The PDK used here is ASAP7 with modified .lib files: the timing, capacitance and power values were changed, while the .lef, .gds and wire RC files are unchanged. All results below are for the modified .lib, and differ from what the original PDK gives.

===== src/rtl/disp_pkg.sv =====
// disp_pkg: shared constants and conversion FSM state type for the display scanner
package disp_pkg;
  localparam logic [3:0] BLANK_CODE = 4'hF;
  localparam int NUM_DIGITS = 4;
  localparam logic [13:0] MAX_MV = 14'd9999;
  localparam int CONV_CYCLES = 14;
  typedef enum logic [1:0] {IDLE, SHIFT, COMMIT} conv_state_t;
endpackage


===== src/rtl/bin2bcd_seq.sv =====
// bin2bcd_seq: sequential double-dabble converter, one bit per cycle
// ports: clk, reset (async high), start (capture bin_in), bin_in[13:0],
//        done (high during the final shift), bcd_out[15:0] (valid the cycle after done)
module bin2bcd_seq import disp_pkg::*; (
  input  logic        clk,
  input  logic        reset,
  input  logic        start,
  input  logic [13:0] bin_in,
  output logic        done,
  output logic [15:0] bcd_out
);
  logic [13:0] bin;
  logic [15:0] adj;
  logic [3:0]  cnt;
  logic        active;
  always_comb begin
    adj = bcd_out;
    for (int i = 0; i < NUM_DIGITS; i++)
      adj[i*4+:4] = bcd_out[i*4+:4] >= 4'd5 ? bcd_out[i*4+:4] + 4'd3 : bcd_out[i*4+:4];
  end
  // done flags the last iteration so the owner can leave SHIFT on the same edge
  assign done = active && cnt == 4'(CONV_CYCLES - 1);
  always_ff @(posedge clk or posedge reset)
    if (reset) begin
      bin     <= '0;
      bcd_out <= '0;
      cnt     <= '0;
      active  <= 1'b0;
    end else if (start) begin
      bin     <= bin_in;
      bcd_out <= '0;
      cnt     <= '0;
      active  <= 1'b1;
    end else if (active) begin
      {bcd_out, bin} <= {adj, bin} << 1;
      cnt            <= cnt + 4'd1;
      active         <= !done;
    end
endmodule


===== src/rtl/display_scanner.sv =====
// display_scanner: mV reading to BCD, latched and time-multiplexed onto a 4-digit display
// ports: clk, reset (async high), value_mv[13:0] + load (start strobe), busy,
//        digit_data[3:0] (4'hF = blank), anode[3:0] (active-low one-hot), dp (active-low)
module display_scanner import disp_pkg::*; #(
  parameter int REFRESH_DIV   = 4096,
  parameter int DP_POS        = 3,
  parameter int BLANK_LEADING = 1
) (
  input  logic        clk,
  input  logic        reset,
  input  logic [13:0] value_mv,
  input  logic        load,
  output logic        busy,
  output logic [3:0]  digit_data,
  output logic [3:0]  anode,
  output logic        dp
);
  localparam int CW = $clog2(REFRESH_DIV);
  conv_state_t   state;
  logic          over, start, done, lead, term;
  logic [15:0]   bcd, shown, disp;
  logic [CW-1:0] rcnt;
  logic [1:0]    idx, idx_n;
  assign start = state == IDLE && load;
  bin2bcd_seq u_conv (
    .clk     (clk),
    .reset   (reset),
    .start   (start),
    .bin_in  (value_mv),
    .done    (done),
    .bcd_out (bcd)
  );
  // lead stays set only while every digit from the top down is zero and left of the point
  always_comb begin
    shown = bcd;
    lead  = 1'b1;
    for (int i = NUM_DIGITS - 1; i >= 0; i--) begin
      lead = lead && bcd[i*4+:4] == 4'd0 && i > DP_POS;
      if (BLANK_LEADING != 0 && lead) shown[i*4+:4] = BLANK_CODE;
    end
  end
  always_ff @(posedge clk or posedge reset)
    if (reset) begin
      state <= IDLE;
      busy  <= 1'b0;
      over  <= 1'b0;
      disp  <= {NUM_DIGITS{BLANK_CODE}};
    end else begin
      case (state)
        IDLE: if (load) begin
          state <= SHIFT;
          busy  <= 1'b1;
          over  <= value_mv > MAX_MV;
        end
        SHIFT: if (done) state <= COMMIT;
        COMMIT: begin
          disp  <= over ? {NUM_DIGITS{BLANK_CODE}} : shown;
          busy  <= 1'b0;
          state <= IDLE;
        end
        default: state <= IDLE;
      endcase
    end
  assign term  = rcnt == CW'(REFRESH_DIV - 1);
  assign idx_n = term ? idx + 2'd1 : idx;
  // outputs are driven from the next index so all three switch on the same edge as idx
  always_ff @(posedge clk or posedge reset)
    if (reset) begin
      rcnt       <= '0;
      idx        <= '0;
      anode      <= 4'b1110;
      digit_data <= BLANK_CODE;
      dp         <= DP_POS != 0;
    end else begin
      rcnt       <= term ? '0 : rcnt + CW'(1);
      idx        <= idx_n;
      anode      <= ~(4'b1 << idx_n);
      digit_data <= disp[idx_n*4+:4];
      dp         <= idx_n != 2'(DP_POS);
    end
endmodule


===== config.mk =====
export PLATFORM = asap7
export DESIGN_NAME = display_scanner
export DESIGN_NICKNAME = d
export VERILOG_FILES = /design/src/rtl/disp_pkg.sv /design/src/rtl/bin2bcd_seq.sv /design/src/rtl/display_scanner.sv
export SDC_FILE = /design/constraint.sdc
export NUM_CORES = 1
export LEC_CHECK = 0
export BUFFER_PORTS_ARGS = -buffer_cell BUFx2_ASAP7_75t_R
export CAP_MARGIN = 20
export CORE_ASPECT_RATIO = 1.4
export CORE_MARGIN = 1.5
export CORE_UTILIZATION = 66
export CORNER = TC
export CTS_CLUSTER_DIAMETER = 5
export DETAILED_ROUTE_END_ITERATION = 8
export PLACE_DENSITY_LB_ADDON = 0.05
export SYNTH_ARGS = -nofsm -noshare
export SYNTH_HDL_FRONTEND = slang
export SYNTH_SLANG_ARGS = --single-unit
export TC_NLDM_LIB_FILES = /design/modified/asap7sc7p5t_AO_RVT_TT_nldm_211120.lib /design/modified/asap7sc7p5t_INVBUF_RVT_TT_nldm_220122.lib /design/modified/asap7sc7p5t_OA_RVT_TT_nldm_211120.lib /design/modified/asap7sc7p5t_SIMPLE_RVT_TT_nldm_211120.lib /design/modified/asap7sc7p5t_SEQ_RVT_TT_nldm_220123.lib

===== constraint.sdc =====
# times in ps, capacitances in fF
create_clock -name clk -period 310 [get_ports clk]
set_input_delay 15.5 -clock clk [delete_from_list [all_inputs] [get_ports clk]]
set_output_delay 15.5 -clock clk [all_outputs]
set_load 10 [all_outputs]

===== asap7_excerpts/config.mk =====
# Some lines of asap7/config.mk
# A value set with ?= is a default, which the design's own settings replace.
export DONT_USE_CELLS          = *x1p*_ASAP7* *xp*_ASAP7*
export DONT_USE_CELLS          += SDF* ICG*
export MIN_ROUTING_LAYER       ?= M2
export MIN_CLK_ROUTING_LAYER   ?= M4
export MAX_ROUTING_LAYER       ?= M7

===== asap7_excerpts/tech.lef =====
# Some lines of asap7/lef/asap7_tech_1x_201209.lef
LAYER M2
  TYPE ROUTING ;
  DIRECTION HORIZONTAL ;
  WIDTH 0.018 ;
  PITCH 0.045 0.036 ;
END M2
LAYER M3
  TYPE ROUTING ;
  DIRECTION VERTICAL ;
  PITCH 0.036 ;
  WIDTH 0.018 ;
END M3
LAYER M4
  TYPE ROUTING ;
  DIRECTION HORIZONTAL ;
  PITCH 0.048 ;
  WIDTH 0.024 ;
END M4
LAYER M5
  TYPE ROUTING ;
  DIRECTION VERTICAL ;
  PITCH 0.048 ;
  WIDTH 0.024 ;
END M5
LAYER M6
  TYPE ROUTING ;
  DIRECTION HORIZONTAL ;
  PITCH 0.064 ;
  WIDTH 0.032 ;
END M6
LAYER M7
  TYPE ROUTING ;
  DIRECTION VERTICAL ;
  PITCH 0.064 ;
  WIDTH 0.032 ;
  TYPE ROUTING ;
  DIRECTION VERTICAL ;
END M7
# Some lines of asap7/lef/asap7sc7p5t_28_R_1x_220121a.lef
SITE asap7sc7p5t
  CLASS CORE ;
  SIZE 0.054 BY 0.270 ;
END asap7sc7p5t

===== asap7_excerpts/setRC.tcl =====
# Some lines of asap7/setRC.tcl
# kohm/um and fF/um, for estimates until the routed wires are extracted.
set_layer_rc -layer M2 -resistance 4.62311E-02 -capacitance 1.84542E-01
set_layer_rc -layer M3 -resistance 3.63251E-02 -capacitance 1.53955E-01
set_layer_rc -layer M4 -resistance 2.03083E-02 -capacitance 1.89434E-01
set_layer_rc -layer M5 -resistance 1.93005E-02 -capacitance 1.71593E-01
set_layer_rc -layer M6 -resistance 1.18619E-02 -capacitance 1.76146E-01
set_layer_rc -layer M7 -resistance 1.25311E-02 -capacitance 1.47030E-01
set_wire_rc -signal -resistance 3.23151E-02 -capacitance 1.73323E-01
set_wire_rc -clock -resistance 5.13971E-02 -capacitance 1.44549E-01

===== asap7_excerpts/modified/cells.lib =====
/* modified .lib (not the original values) */
/* An excerpt, not the whole library; the values are the modified ones that the flow read. It holds,
   for a selection of cell families, the type with the most total area after synthesis of the first
   run. It also covers part of the worst setup path after layout of the first run. Some of that
   path's arcs have their delay table, with only the index points near the path's slews and loads.
   Further tables are examples, with their first few index points only. All files have the units and
   conditions of the first. Everything else is left out. */
/* /design/modified/asap7sc7p5t_AO_RVT_TT_nldm_211120.lib (modified) */
library (asap7sc7p5t_AO_RVT_TT_nldm_211120) {
  delay_model : table_lookup;
  capacitive_load_unit (1,ff);
  leakage_power_unit : "1pW";
  time_unit : "1ps";
  voltage_unit : "1V";
  nom_voltage : 0.7;
  lu_table_template (delay_template_7x7_x1) {
    variable_1 : input_net_transition;
    variable_2 : total_output_net_capacitance;
  }
  power_lut_template (power_template_7x7_x1) {
    variable_1 : input_transition_time;
    variable_2 : total_output_net_capacitance;
  }
  cell (AO21x1_ASAP7_75t_R) {
    area : 0.08748;
    leakage_power () {
      value : 86.1464;
    }
    pin (Y) {
      direction : output;
      function : "(A1 * A2) + (B)";
      max_capacitance : 46.08;
      internal_power () {
        related_pin : "B";
        when : "(!A1 * !A2)";
        rise_power (power_template_7x7_x1) {
          index_1 ("5, 10");
          index_2 ("0.72, 1.44");
          values ( \
            "0.123308, 0.128254", \
            "0.118233, 0.122899" \
          );
        }
      }
    }
    pin (A1) {
      direction : input;
      capacitance : 0.500422;
    }
    pin (A2) {
      direction : input;
      capacitance : 0.513018;
    }
    pin (B) {
      direction : input;
      capacitance : 0.513663;
    }
  }
  cell (AO21x2_ASAP7_75t_R) {
    area : 0.10206;
    pin (Y) {
      direction : output;
      function : "(A1 * A2) + (B)";
      max_capacitance : 92.16;
      timing () {
        related_pin : "A2";
        timing_sense : positive_unate;
        timing_type : combinational;
        cell_fall (delay_template_7x7_x1) {
          index_1 ("5, 10");
          index_2 ("1.44, 2.88, 5.76");
          values ( \
            "23.7708, 27.2522, 33.02", \
            "25.2059, 28.7121, 34.5206" \
          );
        }
      }
    }
    pin (A1) {
      direction : input;
      capacitance : 0.500705;
    }
    pin (A2) {
      direction : input;
      capacitance : 0.51462;
    }
    pin (B) {
      direction : input;
      capacitance : 0.515201;
    }
  }
}
/* /design/modified/asap7sc7p5t_INVBUF_RVT_TT_nldm_220122.lib (modified) */
library (asap7sc7p5t_INVBUF_RVT_TT_nldm_211120) {
  lu_table_template (delay_template_7x7_x1) {
    variable_1 : input_net_transition;
    variable_2 : total_output_net_capacitance;
  }
  cell (BUFx2_ASAP7_75t_R) {
    area : 0.0729;
    leakage_power () {
      value : 113.234;
    }
    pin (Y) {
      direction : output;
      function : "A";
      max_capacitance : 92.16;
      timing () {
        related_pin : "A";
        timing_sense : positive_unate;
        timing_type : combinational;
        cell_rise (delay_template_7x7_x1) {
          index_1 ("5, 10, 20");
          index_2 ("1.44, 2.88");
          values ( \
            "9.94068, 11.8869", \
            "10.9842, 12.8895", \
            "12.8805, 14.7987" \
          );
        }
      }
    }
    pin (A) {
      direction : input;
      capacitance : 0.577021;
    }
  }
  cell (INVx1_ASAP7_75t_R) {
    area : 0.04374;
    leakage_power () {
      value : 34.2764;
    }
    pin (Y) {
      direction : output;
      function : "!A";
      max_capacitance : 46.08;
      timing () {
        related_pin : "A";
        timing_sense : negative_unate;
        timing_type : combinational;
        cell_rise (delay_template_7x7_x1) {
          index_1 ("5, 10, 20");
          index_2 ("0.72, 1.44, 2.88");
          values ( \
            "4.76593, 6.79046, 10.7471", \
            "6.00256, 8.01497, 11.9459", \
            "7.99931, 10.5353, 14.6036" \
          );
        }
      }
    }
    pin (A) {
      direction : input;
      capacitance : 0.607529;
    }
  }
}
/* /design/modified/asap7sc7p5t_OA_RVT_TT_nldm_211120.lib (modified) */
library (asap7sc7p5t_OA_RVT_TT_nldm_211120) {
  lu_table_template (delay_template_7x7_x1) {
    variable_1 : input_net_transition;
    variable_2 : total_output_net_capacitance;
  }
  cell (OA211x2_ASAP7_75t_R) {
    area : 0.11664;
    leakage_power () {
      value : 93.4831;
    }
    pin (Y) {
      direction : output;
      function : "(A1 * B * C) + (A2 * B * C)";
      max_capacitance : 92.16;
      timing () {
        related_pin : "A1";
        timing_sense : positive_unate;
        timing_type : combinational;
        cell_fall (delay_template_7x7_x1) {
          index_1 ("20, 40, 80");
          index_2 ("1.44, 2.88, 5.76");
          values ( \
            "26.4347, 29.3992, 34.1827", \
            "30.1604, 33.0865, 37.8315", \
            "36.2974, 39.3904, 44.2861" \
          );
        }
      }
    }
    pin (A1) {
      direction : input;
      capacitance : 0.434402;
    }
    pin (A2) {
      direction : input;
      capacitance : 0.460048;
    }
    pin (B) {
      direction : input;
      capacitance : 0.350493;
    }
    pin (C) {
      direction : input;
      capacitance : 0.359964;
    }
  }
}
/* /design/modified/asap7sc7p5t_SIMPLE_RVT_TT_nldm_211120.lib (modified) */
library (asap7sc7p5t_SIMPLE_RVT_TT_nldm_211120) {
  lu_table_template (delay_template_7x7_x1) {
    variable_1 : input_net_transition;
    variable_2 : total_output_net_capacitance;
  }
  power_lut_template (power_template_7x7_x1) {
    variable_1 : input_transition_time;
    variable_2 : total_output_net_capacitance;
  }
  cell (AND2x2_ASAP7_75t_R) {
    area : 0.08748;
    leakage_power () {
      value : 61.4123;
    }
    pin (Y) {
      direction : output;
      function : "(A * B)";
      max_capacitance : 92.16;
      timing () {
        related_pin : "A";
        timing_sense : positive_unate;
        timing_type : combinational;
        cell_rise (delay_template_7x7_x1) {
          index_1 ("5, 10");
          index_2 ("1.44, 2.88, 5.76");
          values ( \
            "19.2292, 22.775, 28.9356", \
            "20.4278, 23.963, 30.1472" \
          );
        }
      }
    }
    pin (A) {
      direction : input;
      capacitance : 0.502659;
    }
    pin (B) {
      direction : input;
      capacitance : 0.547375;
    }
  }
  cell (NAND2x1_ASAP7_75t_R) {
    area : 0.08748;
    leakage_power () {
      value : 40.1436;
    }
    pin (Y) {
      direction : output;
      function : "(!A) + (!B)";
      max_capacitance : 46.08;
      timing () {
        related_pin : "A";
        timing_sense : negative_unate;
        timing_type : combinational;
        cell_rise (delay_template_7x7_x1) {
          index_1 ("5, 10, 20");
          index_2 ("0.72, 1.44, 2.88");
          values ( \
            "5.60363, 7.2043, 10.3263", \
            "6.52995, 8.18316, 11.2947", \
            "8.50538, 10.1274, 13.2776" \
          );
        }
      }
      internal_power () {
        related_pin : "B";
        rise_power (power_template_7x7_x1) {
          index_1 ("5, 10");
          index_2 ("0.72, 1.44");
          values ( \
            "0.217162, 0.225801", \
            "0.208619, 0.215387" \
          );
        }
      }
    }
    pin (A) {
      direction : input;
      capacitance : 1.04959;
    }
    pin (B) {
      direction : input;
      capacitance : 1.04975;
    }
  }
  cell (NOR2x1_ASAP7_75t_R) {
    area : 0.08748;
    leakage_power () {
      value : 50.0583;
    }
    pin (Y) {
      direction : output;
      function : "(!A * !B)";
      max_capacitance : 46.08;
      timing () {
        related_pin : "A";
        timing_sense : negative_unate;
        timing_type : combinational;
        cell_rise (delay_template_7x7_x1) {
          index_1 ("5, 10, 20");
          index_2 ("0.72, 1.44");
          values ( \
            "7.50189, 9.76969", \
            "8.71725, 11.003", \
            "10.6469, 13.1903" \
          );
        }
      }
    }
    pin (A) {
      direction : input;
      capacitance : 0.871183;
    }
    pin (B) {
      direction : input;
      capacitance : 0.884947;
    }
  }
  cell (OR3x1_ASAP7_75t_R) {
    area : 0.08748;
    pin (Y) {
      direction : output;
      function : "(A) + (B) + (C)";
      max_capacitance : 46.08;
      timing () {
        related_pin : "C";
        timing_sense : positive_unate;
        timing_type : combinational;
        cell_fall (delay_template_7x7_x1) {
          index_1 ("40, 80, 160");
          index_2 ("2.88, 5.76, 11.52, 23.04");
          values ( \
            "30.6665, 37.7507, 50.9813, 76.8073", \
            "34.5594, 41.7667, 55.0717, 80.9404", \
            "40.3682, 47.8419, 61.2867, 87.2926" \
          );
        }
      }
    }
    pin (A) {
      direction : input;
      capacitance : 0.538273;
    }
    pin (B) {
      direction : input;
      capacitance : 0.503286;
    }
    pin (C) {
      direction : input;
      capacitance : 0.503547;
    }
  }
  cell (OR4x1_ASAP7_75t_R) {
    area : 0.10206;
    pin (Y) {
      direction : output;
      function : "(A) + (B) + (C) + (D)";
      max_capacitance : 46.08;
      timing () {
        related_pin : "A";
        timing_sense : positive_unate;
        timing_type : combinational;
        cell_fall (delay_template_7x7_x1) {
          index_1 ("10, 20, 40");
          index_2 ("1.44, 2.88, 5.76");
          values ( \
            "25.2637, 29.825, 37.4384", \
            "26.8778, 31.421, 39.0428", \
            "30.8133, 35.321, 42.9488" \
          );
        }
      }
    }
    pin (A) {
      direction : input;
      capacitance : 0.542519;
    }
    pin (B) {
      direction : input;
      capacitance : 0.502188;
    }
    pin (C) {
      direction : input;
      capacitance : 0.498477;
    }
    pin (D) {
      direction : input;
      capacitance : 0.516181;
    }
  }
  cell (OR5x1_ASAP7_75t_R) {
    area : 0.11664;
    leakage_power () {
      value : 61.4577;
    }
    pin (Y) {
      direction : output;
      function : "(A) + (B) + (C) + (D) + (E)";
      max_capacitance : 46.08;
      timing () {
        related_pin : "D";
        timing_sense : positive_unate;
        timing_type : combinational;
        cell_fall (delay_template_7x7_x1) {
          index_1 ("20, 40");
          index_2 ("2.88, 5.76, 11.52");
          values ( \
            "41.1595, 49.3416, 63.5197", \
            "43.6029, 51.7859, 65.9729" \
          );
        }
      }
    }
    pin (A) {
      direction : input;
      capacitance : 0.470162;
    }
    pin (B) {
      direction : input;
      capacitance : 0.427397;
    }
    pin (C) {
      direction : input;
      capacitance : 0.425885;
    }
    pin (D) {
      direction : input;
      capacitance : 0.426459;
    }
    pin (E) {
      direction : input;
      capacitance : 0.460409;
    }
  }
  cell (TIEHIx1_ASAP7_75t_R) {
    area : 0.04374;
    leakage_power () {
      value : 0.517331;
    }
    pin (H) {
      direction : output;
      function : "1";
    }
  }
  cell (XOR2x2_ASAP7_75t_R) {
    area : 0.16038;
    leakage_power () {
      value : 189.043;
    }
    pin (Y) {
      direction : output;
      function : "(A * !B) + (!A * B)";
      max_capacitance : 92.16;
      timing () {
        related_pin : "A";
        timing_sense : positive_unate;
        timing_type : combinational;
        when : "!B";
        cell_rise (delay_template_7x7_x1) {
          index_1 ("5, 10, 20");
          index_2 ("1.44, 2.88, 5.76");
          values ( \
            "11.8706, 13.8838, 17.3341", \
            "12.4923, 14.5041, 17.9543", \
            "13.6449, 15.6473, 19.0856" \
          );
        }
      }
    }
    pin (A) {
      direction : input;
      capacitance : 0.84717;
    }
    pin (B) {
      direction : input;
      capacitance : 0.894269;
    }
  }
}
/* /design/modified/asap7sc7p5t_SEQ_RVT_TT_nldm_220123.lib (modified) */
library (asap7sc7p5t_SEQ_RVT_TT_nldm_220123) {
  lu_table_template (delay_template_7x7) {
    variable_1 : input_net_transition;
    variable_2 : total_output_net_capacitance;
  }
  power_lut_template (passive_power_template_7x1) {
    variable_1 : input_transition_time;
  }
  cell (DFFASRHQNx1_ASAP7_75t_R) {
    area : 0.37908;
    leakage_power () {
      value : 181.79;
    }
    pin (QN) {
      direction : output;
      function : "IQN";
      max_capacitance : 46.08;
      timing () {
        related_pin : "CLK";
        timing_sense : non_unate;
        timing_type : rising_edge;
        cell_fall (delay_template_7x7) {
          index_1 ("10, 20");
          index_2 ("1.44, 2.88, 5.76, 11.52");
          values ( \
            "37.1119, 42.7461, 51.0722, 64.4763", \
            "39.1945, 44.8298, 53.1574, 66.5626" \
          );
        }
      }
    }
    pin (CLK) {
      direction : input;
      capacitance : 0.374948;
      internal_power () {
        when : "(!D * !RESETN * !SETN * !QN)";
        rise_power (passive_power_template_7x1) {
          index_1 ("5, 10, 20");
          values ( \
            "0.368479, 0.364469, 0.357735" \
          );
        }
      }
    }
    pin (D) {
      direction : input;
      capacitance : 0.45496;
    }
    pin (RESETN) {
      direction : input;
      capacitance : 0.59923;
    }
    pin (SETN) {
      direction : input;
      capacitance : 0.874355;
    }
    ff (IQN,IQNN) {
      clear : "!SETN";
      clocked_on : "CLK";
      next_state : "!D";
      preset : "!RESETN";
    }
  }
}

Results with the modified .lib:
Cells and area after synthesis of the first run, for the excerpt's cell types --
Instances and area:
- DFFASRHQNx1 | count 77, total area 29.189 um^2
- NAND2x1 | count 49, total area 4.287 um^2
- AO21x1 | count 33, total area 2.887 um^2
- OA211x2 | count 23, total area 2.683 um^2
- INVx1 | count 44, total area 1.925 um^2
- AND2x2 | count 18, total area 1.575 um^2
- BUFx2 | count 21, total area 1.531 um^2
- XOR2x2 | count 8, total area 1.283 um^2
- OR5x1 | count 9, total area 1.050 um^2
- OR3x1 | count 9, total area 0.787 um^2
- NOR2x1 | count 7, total area 0.612 um^2
- OR4x1 | count 6, total area 0.612 um^2
- AO21x2 | count 4, total area 0.408 um^2
- TIEHIx1 | count 1, total area 0.044 um^2
- other types (16) | count 90, total area 10.075 um^2
- all cells | count 399, total area 58.947 um^2

Worst setup path after layout of the first run, arc by arc --
Loads are pin plus wire capacitance. Wire resistance can move a delay away from a plain table lookup.
Start of the path: path kind register to register, launch clock arrival 35.0 ps
Arcs:
- DFFASRHQNx1 | pins CLK->QN, edges rise->fall, input wire delay 0.0 ps, slew at the input 12.7 ps, load capacitance 3.77 fF, arc delay 45.7 ps, output arrival 80.7 ps
- OR4x1 | pins A->Y, edges fall->fall, input wire delay 0.3 ps, slew at the input 28.2 ps, load capacitance 5.44 fF, arc delay 39.5 ps, output arrival 120.4 ps
- OR5x1 | pins D->Y, edges fall->fall, input wire delay 0.6 ps, slew at the input 33.0 ps, load capacitance 6.64 fF, arc delay 52.3 ps, output arrival 173.4 ps
- OR3x1 | pins C->Y, edges fall->fall, input wire delay 1.5 ps, slew at the input 41.4 ps, load capacitance 8.06 fF, arc delay 42.8 ps, output arrival 217.7 ps
- OA211x2 | pins A1->Y, edges fall->fall, input wire delay 0.9 ps, slew at the input 44.0 ps, load capacitance 0.85 fF, arc delay 29.6 ps, output arrival 248.1 ps
- AO21x2 | pins A2->Y, edges fall->fall, input wire delay 0.1 ps, slew at the input 10.0 ps, load capacitance 0.56 fF, arc delay 23.1 ps, output arrival 271.3 ps
End of the path: arrival time 271.3 ps, required time 340.5 ps, setup slack 69.1 ps

Results with the modified .lib:
==> metrics.md, run 1 <==
| Metric | Value |
|---|---|
| Busiest metal layer after global routing | `M3` |
| Cts bufs inserted | `9` |
| Post-Syn Area | `58.95 um^2` |
| CTS Root Cell | `BUFx4` |
| Synth area leaders | `DFFASRHQNx1, NAND2x1, AO21x1` |
| DP Wirelength | `700.8 um` |
| Max Cap Viol | `0` |
| Fill count | `425` |
| Placement Setup Slack | `73.53 ps` |
| Area leader, netlist | `DFFASRHQNx1` |
| Total power | `1.495 mW` |
| Worst R2R Start | `rcnt[0]` |
| Flop and latch count out of synthesis | `77` |
| DRC viols | `0` |
| # rows | `40` |
| Area Overhead vs Synth | `15.01%` |
| Max-slew headroom at the worst pin | `0.5124` |
| Die Wd | `10.99 um` |
| Arrival @ worst endpoint | `271 ps` |
| First-pass GRT wire length | `1.641 mm` |
| Max FO, Critical Path | `10` |
| Final setup violation count | `0` |
| DR vias | `3,934` |
| Total GRT Usage | `0.07989` |
| Hold path start | `value_mv[13]` |
| Total number of yosys warnings | `1` |
| CTS tree | `built` |
| Sequential share of the synthesized area | `0.4952` |
| Largest net degree at the start of global routing | `66` |
| Clock latency on the worst-skew pair | `35 ps` |
| # nets final | `524` |
| Worst-Margin Slew | `156.0 ps` |
| Grt ovf | `0` |
| Clock sinks | `77` |
| Setup_tns | `0 ps` |
| Vias in the first global route | `3,665` |
| Synth cell types | `30` |
| Final hold violation count | `0` |
| Per-cell routed wire length | `1.647 um` |
| Core area | `85.73 um^2` |
| Critical path launch point type | `register` |
| Layout cell share with drive strength beyond 1 | `0.2793` |
| Antenna diodes | `0` |
| Area share of the largest cell type after synthesis | `0.4952` |
| Final design utilization | `0.7908` |
| Hold Path Class | `input pin to register` |
| TritonRoute pass-1 iters | `4` |
| Clock skew | `2.356 ps` |
| Synth Instances | `399` |
| # IOs | `27` |
| CTS clock-pin slew for the worst setup and hold paths | `13 ps` |
| Fin crit period | `240.9 ps` |
| CTS Buffer Depth | `2` |
| Slew Viols, Final | `0` |
| Worst EP required | `340 ps` |
| Capturing point of the worst reg2reg path | `digit_data[3]` |
| Initial Util | `0.6876` |
| Die Y | `14.18 um` |
| Remaining antenna violation count | `0` |
| Routed wire length | `975 um` |
| Power density cells | `22,050 mW/mm^2` |
| Unrepaired setup endpoints after global routing | `false` |
| Htree depth | `3` |
| Via-per-instance ratio | `6.645` |
| Crit Path Class | `register to register` |
| Outcome | `finished, final reports clean` |
| Final period utilization | `0.7770` |
| Worst r2r path cells | `5` |
| Setup WS post-layout | `69.11 ps` |
| Max Freq | `4151 MHz` |
| PortBufs | `26` |
| Final Wtd Congestion | `0.5775` |
| Syn Area/Cell | `0.1477 um^2` |
| GR Util M2 | `0.1497` |
| M4 Usage GRT | `0.02454` |
| Reg2reg setup slack | `69 ps` |
| Hold Path Depth | `2` |
| P_leak | `28.75 nW` |
| WHS Endpoint | `u_conv.bin[13]` |
| CP endpoint kind | `register` |
| Initial drt markers | `109` |
| Peak supply drop | `7256 uV` |
| M3 global-route usage | `0.1818` |
| Full die area | `155.8 um^2` |
==> report_power, final <==
| group | switching, mW | internal, mW | leakage (nW) | total, mW |
|---|---|---|---|---|
| clock network | 0.0853 | 0.127 | 1.66 | 0.212 |
| registers | 0.118 | 0.571 | 8.00 | 0.688 |
| logic | 0.241 | 0.353 | 19.1 | 0.594 |
==> routing by layer <==
layer  vias up  routed length, um
M7           -                  0
M6           0                  0
M5           0                 34
M4          30                 80
M3         220                543
M2        2176                316
M1        1508                  -
==> flip-flops by register name, summed over array words and instances (netlist names), 2 cells and up <==
signal,flops
u_conv.bcd_out,16
digit_data,4
disp,16
state,2
rcnt,12
idx,2
u_conv.bin,14
anode,4
u_conv.cnt,4
==> worst max-delay path by stage <==
stage,startpoint,end,slack (ps),cells after the start
2_1_floorplan,rcnt[0],digit_data[0],100,8
5_1_grt,rcnt[0],digit_data[1],63,5
3_3_place_gp,rcnt[0],digit_data[2],78,5
4_1_cts,rcnt[0],digit_data[1],72,5
6_report,rcnt[0],digit_data[3],69,5
3_5_place_dp,rcnt[0],digit_data[1],74,5
==> cell type report <==
type	instances	area, um^2	share of cell area
sequential	77	29.19	0.4305
multi-input combinational	252	25.88	0.3817
tie	77	3.368	0.04968
timing repair buffer	45	3.339	0.04925
tap	80	2.333	0.03441
inverter	45	1.997	0.02946
clock buffer	15	1.618	0.02387
clock inverter	1	0.07290	0.001075
==> worst max-delay path, stage by stage (launching register included) <==
cell         delay, ps
DFFASRHQNx1         46
OR4x1               39
OR5x1               52
OR3x1               43
OA211x2             30
AO21x2              23
==> synthesized netlist by cell type <==
| cell type | instances |
|---|---|
| AOI21x1 | 12 |
| OAI21x1 | 3 |
| OR4x1 | 6 |
| OA21x2 | 13 |
| BUFx2 | 21 |
| NAND2x2 | 1 |
| AO21x1 | 33 |
| OAI22x1 | 3 |
| AOI211x1 | 3 |
| OR2x2 | 7 |
| AND4x1 | 5 |
| TIEHIx1 | 1 |
| XOR2x2 | 8 |
| AO22x1 | 1 |
| AO32x1 | 12 |
| OR5x1 | 9 |
| NAND2x1 | 49 |
| AND2x2 | 18 |
| DFFASRHQNx1 | 77 |
| INVx1 | 44 |
| AO21x2 | 4 |
| INVx2 | 1 |
| NOR3x1 | 2 |
| NOR2x1 | 7 |
| BUFx6f | 1 |
| OA211x2 | 23 |
| OR3x1 | 9 |
| AND3x1 | 18 |
| XNOR2x2 | 6 |
| BUFx3 | 2 |
==> logic make-up after synthesis <==
family                 synth area share
flip-flops                       0.4952
AO/OA/AOI/OAI                    0.1959
other                         0.0007420
AND/OR/NAND/NOR                  0.2050
XOR/XNOR                        0.03809
buffers and inverters           0.06505
==> what timing repair did <==
action | in CTS | in global routing
resized for setup | 0 | 0
endpoints found under the hold margin | 20 | 5
hold buffers | 10 | 5
setup buffers | 0 | 0
setup endpoints to repair | 0 | 0
==> through the flow <==
step | hold WS, ps | cells | instance area, um^2
after floorplan | 26.69 | 475 | 62.27
after global placement | 22.71 | 561 | 65.01
after detailed placement | 23.18 | 561 | 65.01
after CTS | 0.1715 | 587 | 67.43
after global routing | 0.9705 | 592 | 67.80
final | 2.463 | 592 | 67.80
==> cell usage in the layout (no fill, tap or decap), drive strengths merged <==
master,netlist,routed
AND2,18,18
AND3,18,18
AND4,5,5
AO21,37,37
AO22,1,1
AO32,12,12
AOI21,12,12
AOI211,3,3
BUF,24,60
DFFASRHQN,77,77
INV,45,46
NAND2,50,50
NOR2,7,7
NOR3,2,2
OA21,13,13
OA211,23,23
OAI21,3,3
OAI22,3,3
OR2,7,7
OR3,9,9
OR4,6,6
OR5,9,9
TIEHI,1,77
XNOR2,6,6
XOR2,8,8
No activity file was read; power rests on OpenSTA's default activity.
==> inputs of run 2 (changes only) <==
--- a/config.mk
+++ b/config.mk
@@ -5,11 +5,12 @@
 export SDC_FILE = /design/constraint.sdc
 export NUM_CORES = 1
 export LEC_CHECK = 0
+export ABC_AREA = 1
 export BUFFER_PORTS_ARGS = -buffer_cell BUFx2_ASAP7_75t_R
 export CAP_MARGIN = 20
 export CORE_ASPECT_RATIO = 1.4
 export CORE_MARGIN = 1.5
-export CORE_UTILIZATION = 66
+export CORE_UTILIZATION = 55
 export CORNER = TC
 export CTS_CLUSTER_DIAMETER = 5
 export DETAILED_ROUTE_END_ITERATION = 8
==> constraint.sdc (replaced) <==
# times in ps, capacitances in fF
create_clock -name clk -period 210 [get_ports clk]
set_input_delay 10.5 -clock clk [delete_from_list [all_inputs] [get_ports clk]]
set_output_delay 10.5 -clock clk [all_outputs]
set_load 10 [all_outputs]
Results with the modified .lib:
==> run 2 against run 1 <==
Compared with the run above: synthesized area is 0.89% higher; worst setup slack worse by 42 ps; critical path type unchanged; routed wire length is 2.8% lower; synthesized cell count is 1.0% lower; die area is 16% higher.
==> metrics.md, run 2 <==
| Metric | Value |
|---|---|
| Max FO, Critical Path | `25 (was 10)` |
| Full die area | `180.4 um^2 (was 155.8 um^2)` |
| Vias in the first global route | `3,525 (was 3,665)` |
| Clock latency on the worst-skew pair | `35 ps (about the same)` |
| Fin crit period | `182.6 ps (was 240.9 ps)` |
| Total GRT Usage | `0.06867 (was 0.07989)` |
| Area after DPL | `66.82 um^2 (was 65.01 um^2)` |
| Postcts setup bufs | `0 (unchanged)` |
| Arrival @ worst endpoint | `206 ps (was 271 ps)` |
| Area share of the largest cell type after synthesis | `0.4908 (was 0.4952)` |
| # nets final | `531 (was 524)` |
| Crit Path Class | `register to register (unchanged)` |
| TritonRoute pass-1 iters | `4 (unchanged)` |
| Layout cell share with drive strength beyond 1 | `0.2042 (was 0.2793)` |
| Max Freq | `5475 MHz (was 4151 MHz)` |
| Grt ovf | `0 (unchanged)` |
| Die Y | `15.30 um (was 14.18 um)` |
| Htree depth | `3 (unchanged)` |
| Final setup violation count | `0 (unchanged)` |
| Outcome | `finished, final reports clean (unchanged)` |
| Top flop regs | `disp (16), u_conv.bcd_out (16), u_conv.bin (14) (unchanged)` |
| Via-per-instance ratio | `6.026 (was 6.645)` |
| Critical path's largest stage delay | `44 ps (was 52 ps)` |
| Setup_tns | `0 ps (unchanged)` |
| Area Overhead vs Synth | `16.82% (was 15.01%)` |
| Dominant synthesized flop cell | `DFFASRHQNx1 (unchanged)` |
| Final period utilization | `0.8697 (was 0.7770)` |
| # rows | `45 (was 40)` |
| Sequential share of the synthesized area | `0.4908 (was 0.4952)` |
| CTS Root Cell | `BUFx4 (unchanged)` |
| PortBufs | `26 (unchanged)` |
| Slew Viols, Final | `0 (unchanged)` |
| Post-Syn Area | `59.47 um^2 (was 58.95 um^2)` |
| Worst r2r path cells | `6 (was 5)` |
| Final Wtd Congestion | `0.5231 (was 0.5775)` |
| First-pass GRT wire length | `1.606 mm (was 1.641 mm)` |
| CP endpoint kind | `register (unchanged)` |
| Crit path top cell by count | `OR3x1` |
| Antenna diodes | `0 (unchanged)` |
| CTS tree | `built (unchanged)` |
| Peak supply drop | `7655 uV (was 7256 uV)` |
| Power density cells | `28,620 mW/mm^2 (was 22,050 mW/mm^2)` |
| Total power | `1.988 mW (was 1.495 mW)` |
| Capturing point of the worst reg2reg path | `u_conv.cnt[0] (was digit_data[3])` |
| Critical path's slowest cell | `DFFASRHQNx1 (was OR5x1)` |
| Core area | `106.3 um^2 (was 85.73 um^2)` |
| Clock sinks | `77 (unchanged)` |
| Leading cell types in the layout, fill and taps excluded | `DFFASRHQNx1, TIEHIx1, NAND2x1, INVx1, BUFx2 (unchanged)` |
| CP Cell Sequence | `INVx3 -> OR3x1 -> INVx2 -> OR3x1 -> OA21x2 -> INVx1 (was OR4x1 -> OR5x1 -> OR3x1 -> OA211x2 -> AO21x2)` |
| Critical path launch point type | `register (unchanged)` |
| Synth Instances | `395 (was 399)` |
| Fraction of registers with async set/reset | `1.000 (unchanged)` |
| Routed wire length | `948 um (was 975 um)` |
| Post-route cell area | `69.47 um^2 (was 67.80 um^2)` |
| Worst-Margin Slew | `82.81 ps (was 156.0 ps)` |
| Synth cell types | `27 (was 30)` |
| Initial Util | `0.5595 (was 0.6876)` |
| Worst R2R Start | `state[1] (was rcnt[0])` |
| Clock skew | `2.139 ps (was 2.356 ps)` |
| Worst EP required | `233 ps (was 340 ps)` |
| Remaining antenna violation count | `0 (unchanged)` |
| DP Wirelength | `725.6 um (was 700.8 um)` |
| Max Cap Viol | `0 (unchanged)` |
| Hold Path Class | `input pin to async pin (was input pin to register)` |
| Die Wd | `11.79 um (was 10.99 um)` |
| Cts bufs inserted | `9 (unchanged)` |
| Initial drt markers | `126 (was 109)` |
| Fill count | `599 (was 425)` |
| Final hold violation count | `0 (unchanged)` |
| CTS clock-pin slew for the worst setup and hold paths | `13 ps (about the same)` |
| Area leader, netlist | `DFFASRHQNx1 (unchanged)` |
| DRC viols | `0 (unchanged)` |
| Unrepaired setup endpoints after global routing | `false (unchanged)` |
| Largest net degree at the start of global routing | `31 (was 66)` |
| CTS Buffer Depth | `2 (unchanged)` |
| Top post-synthesis cells by count | `DFFASRHQNx1, NAND2x1, INVx1 (unchanged)` |
| DR vias | `3,670 (was 3,934)` |
| Flop and latch count out of synthesis | `77 (unchanged)` |
| Max-slew headroom at the worst pin | `0.7412 (was 0.5124)` |
| P_leak | `29.47 nW (was 28.75 nW)` |
| Synth area leaders | `DFFASRHQNx1, NAND2x1, OAI21x1 (was DFFASRHQNx1, NAND2x1, AO21x1)` |
| Top-count cell post-synth | `DFFASRHQNx1 (unchanged)` |
| Total number of yosys warnings | `1 (unchanged)` |
| Per-cell routed wire length | `1.557 um (was 1.647 um)` |
| # IOs | `27 (unchanged)` |
| Syn Area/Cell | `0.1506 um^2 (was 0.1477 um^2)` |
| Reg2reg setup slack | `27 ps (was 69 ps)` |
## run 2: cell count changes in the layout (fill, tap and decap cells not counted), moves of 15 or more
cell,change
OA211x2,-23
NAND3x1,+25
AND2x2,-16
OR3x1,+18
OAI21x1,+36
AND3x1,-15
## run 2: kinds of logic (layout without fill, tap and decap cells)
| kind of cell | Yosys count | count (layout) | share of synthesized area |
|---|---|---|---|
| AOI/OAI and AO/OA | 88 | 88 | 0.1628 |
| buffers and inverters | 77 | 125 | 0.06938 |
| DFF | 77 | 77 | 0.4908 |
| xor gates and xnor gates | 14 | 14 | 0.03775 |
| and+or+nand+nor | 138 | 138 | 0.2385 |
| other | 1 | 77 | 0.0007355 |
## run 2: repair_timing
action                                 CTS  global route
endpoints found under the hold margin   19             2
hold buffers                            10             2
resized for setup                        0             0
setup endpoints to repair                0             0
## run 2: worst max path at each step
stage              from             end  slack, ps
2_1_floorplan     reset        anode[1]         30
3_3_place_gp   state[1]  u_conv.bin[12]         32
3_5_place_dp   state[1]  u_conv.bin[12]         29
4_1_cts        state[1]  u_conv.bin[12]         28
5_1_grt        state[1]   u_conv.cnt[0]         22
6_report       state[1]   u_conv.cnt[0]         27
## run 2: metrics by stage
step	hold WS, ps	worst slack (ps)	util	cells
after CTS	0.4654	28.50	0.6523	607
after global routing	0.6062	21.64	0.6536	609
final	1.798	27.36	0.6536	609
after detailed placement	24.61	28.97	0.6287	581
after floorplan	13.99	29.71	-	471
after global placement	24.24	31.83	0.6287	581
## run 2: area by class of cell
class                   count  area (um^2)  area share
clock buffers              15        1.706     0.02455
inverters                  64        2.960     0.04260
multi-input cells         240        26.11      0.3759
flip-flops and latches     77        29.19      0.4201
repair buffers             45        3.441     0.04953
tie cells                  77        3.368     0.04848
clock inverters             1      0.07290    0.001049
well taps                  90        2.624     0.03778
## run 2: layer usage
metal	GRT usage	routed length [um]	up-vias
M6	0	0	0
M3	0.1563	534	122
M1	-	-	1435
M7	0	0	-
M2	0.1344	337	2088
M5	0.02046	24	0
M4	0.02059	51	25
## run 2: worst max-delay path, delay by kind of cell, from the launching register on
kind / cells / cell delay [ps]
flip-flops: 1 / 44
AO/OA/AOI/OAI: 1 / 12
AND/OR/NAND/NOR: 2 / 59
buffers and inverters: 3 / 50
## run 2: report_power, final
part           switching (mW)  internal (mW)
registers               0.152          0.785
clock network           0.129          0.204
logic                   0.373          0.345
total                   0.654           1.33
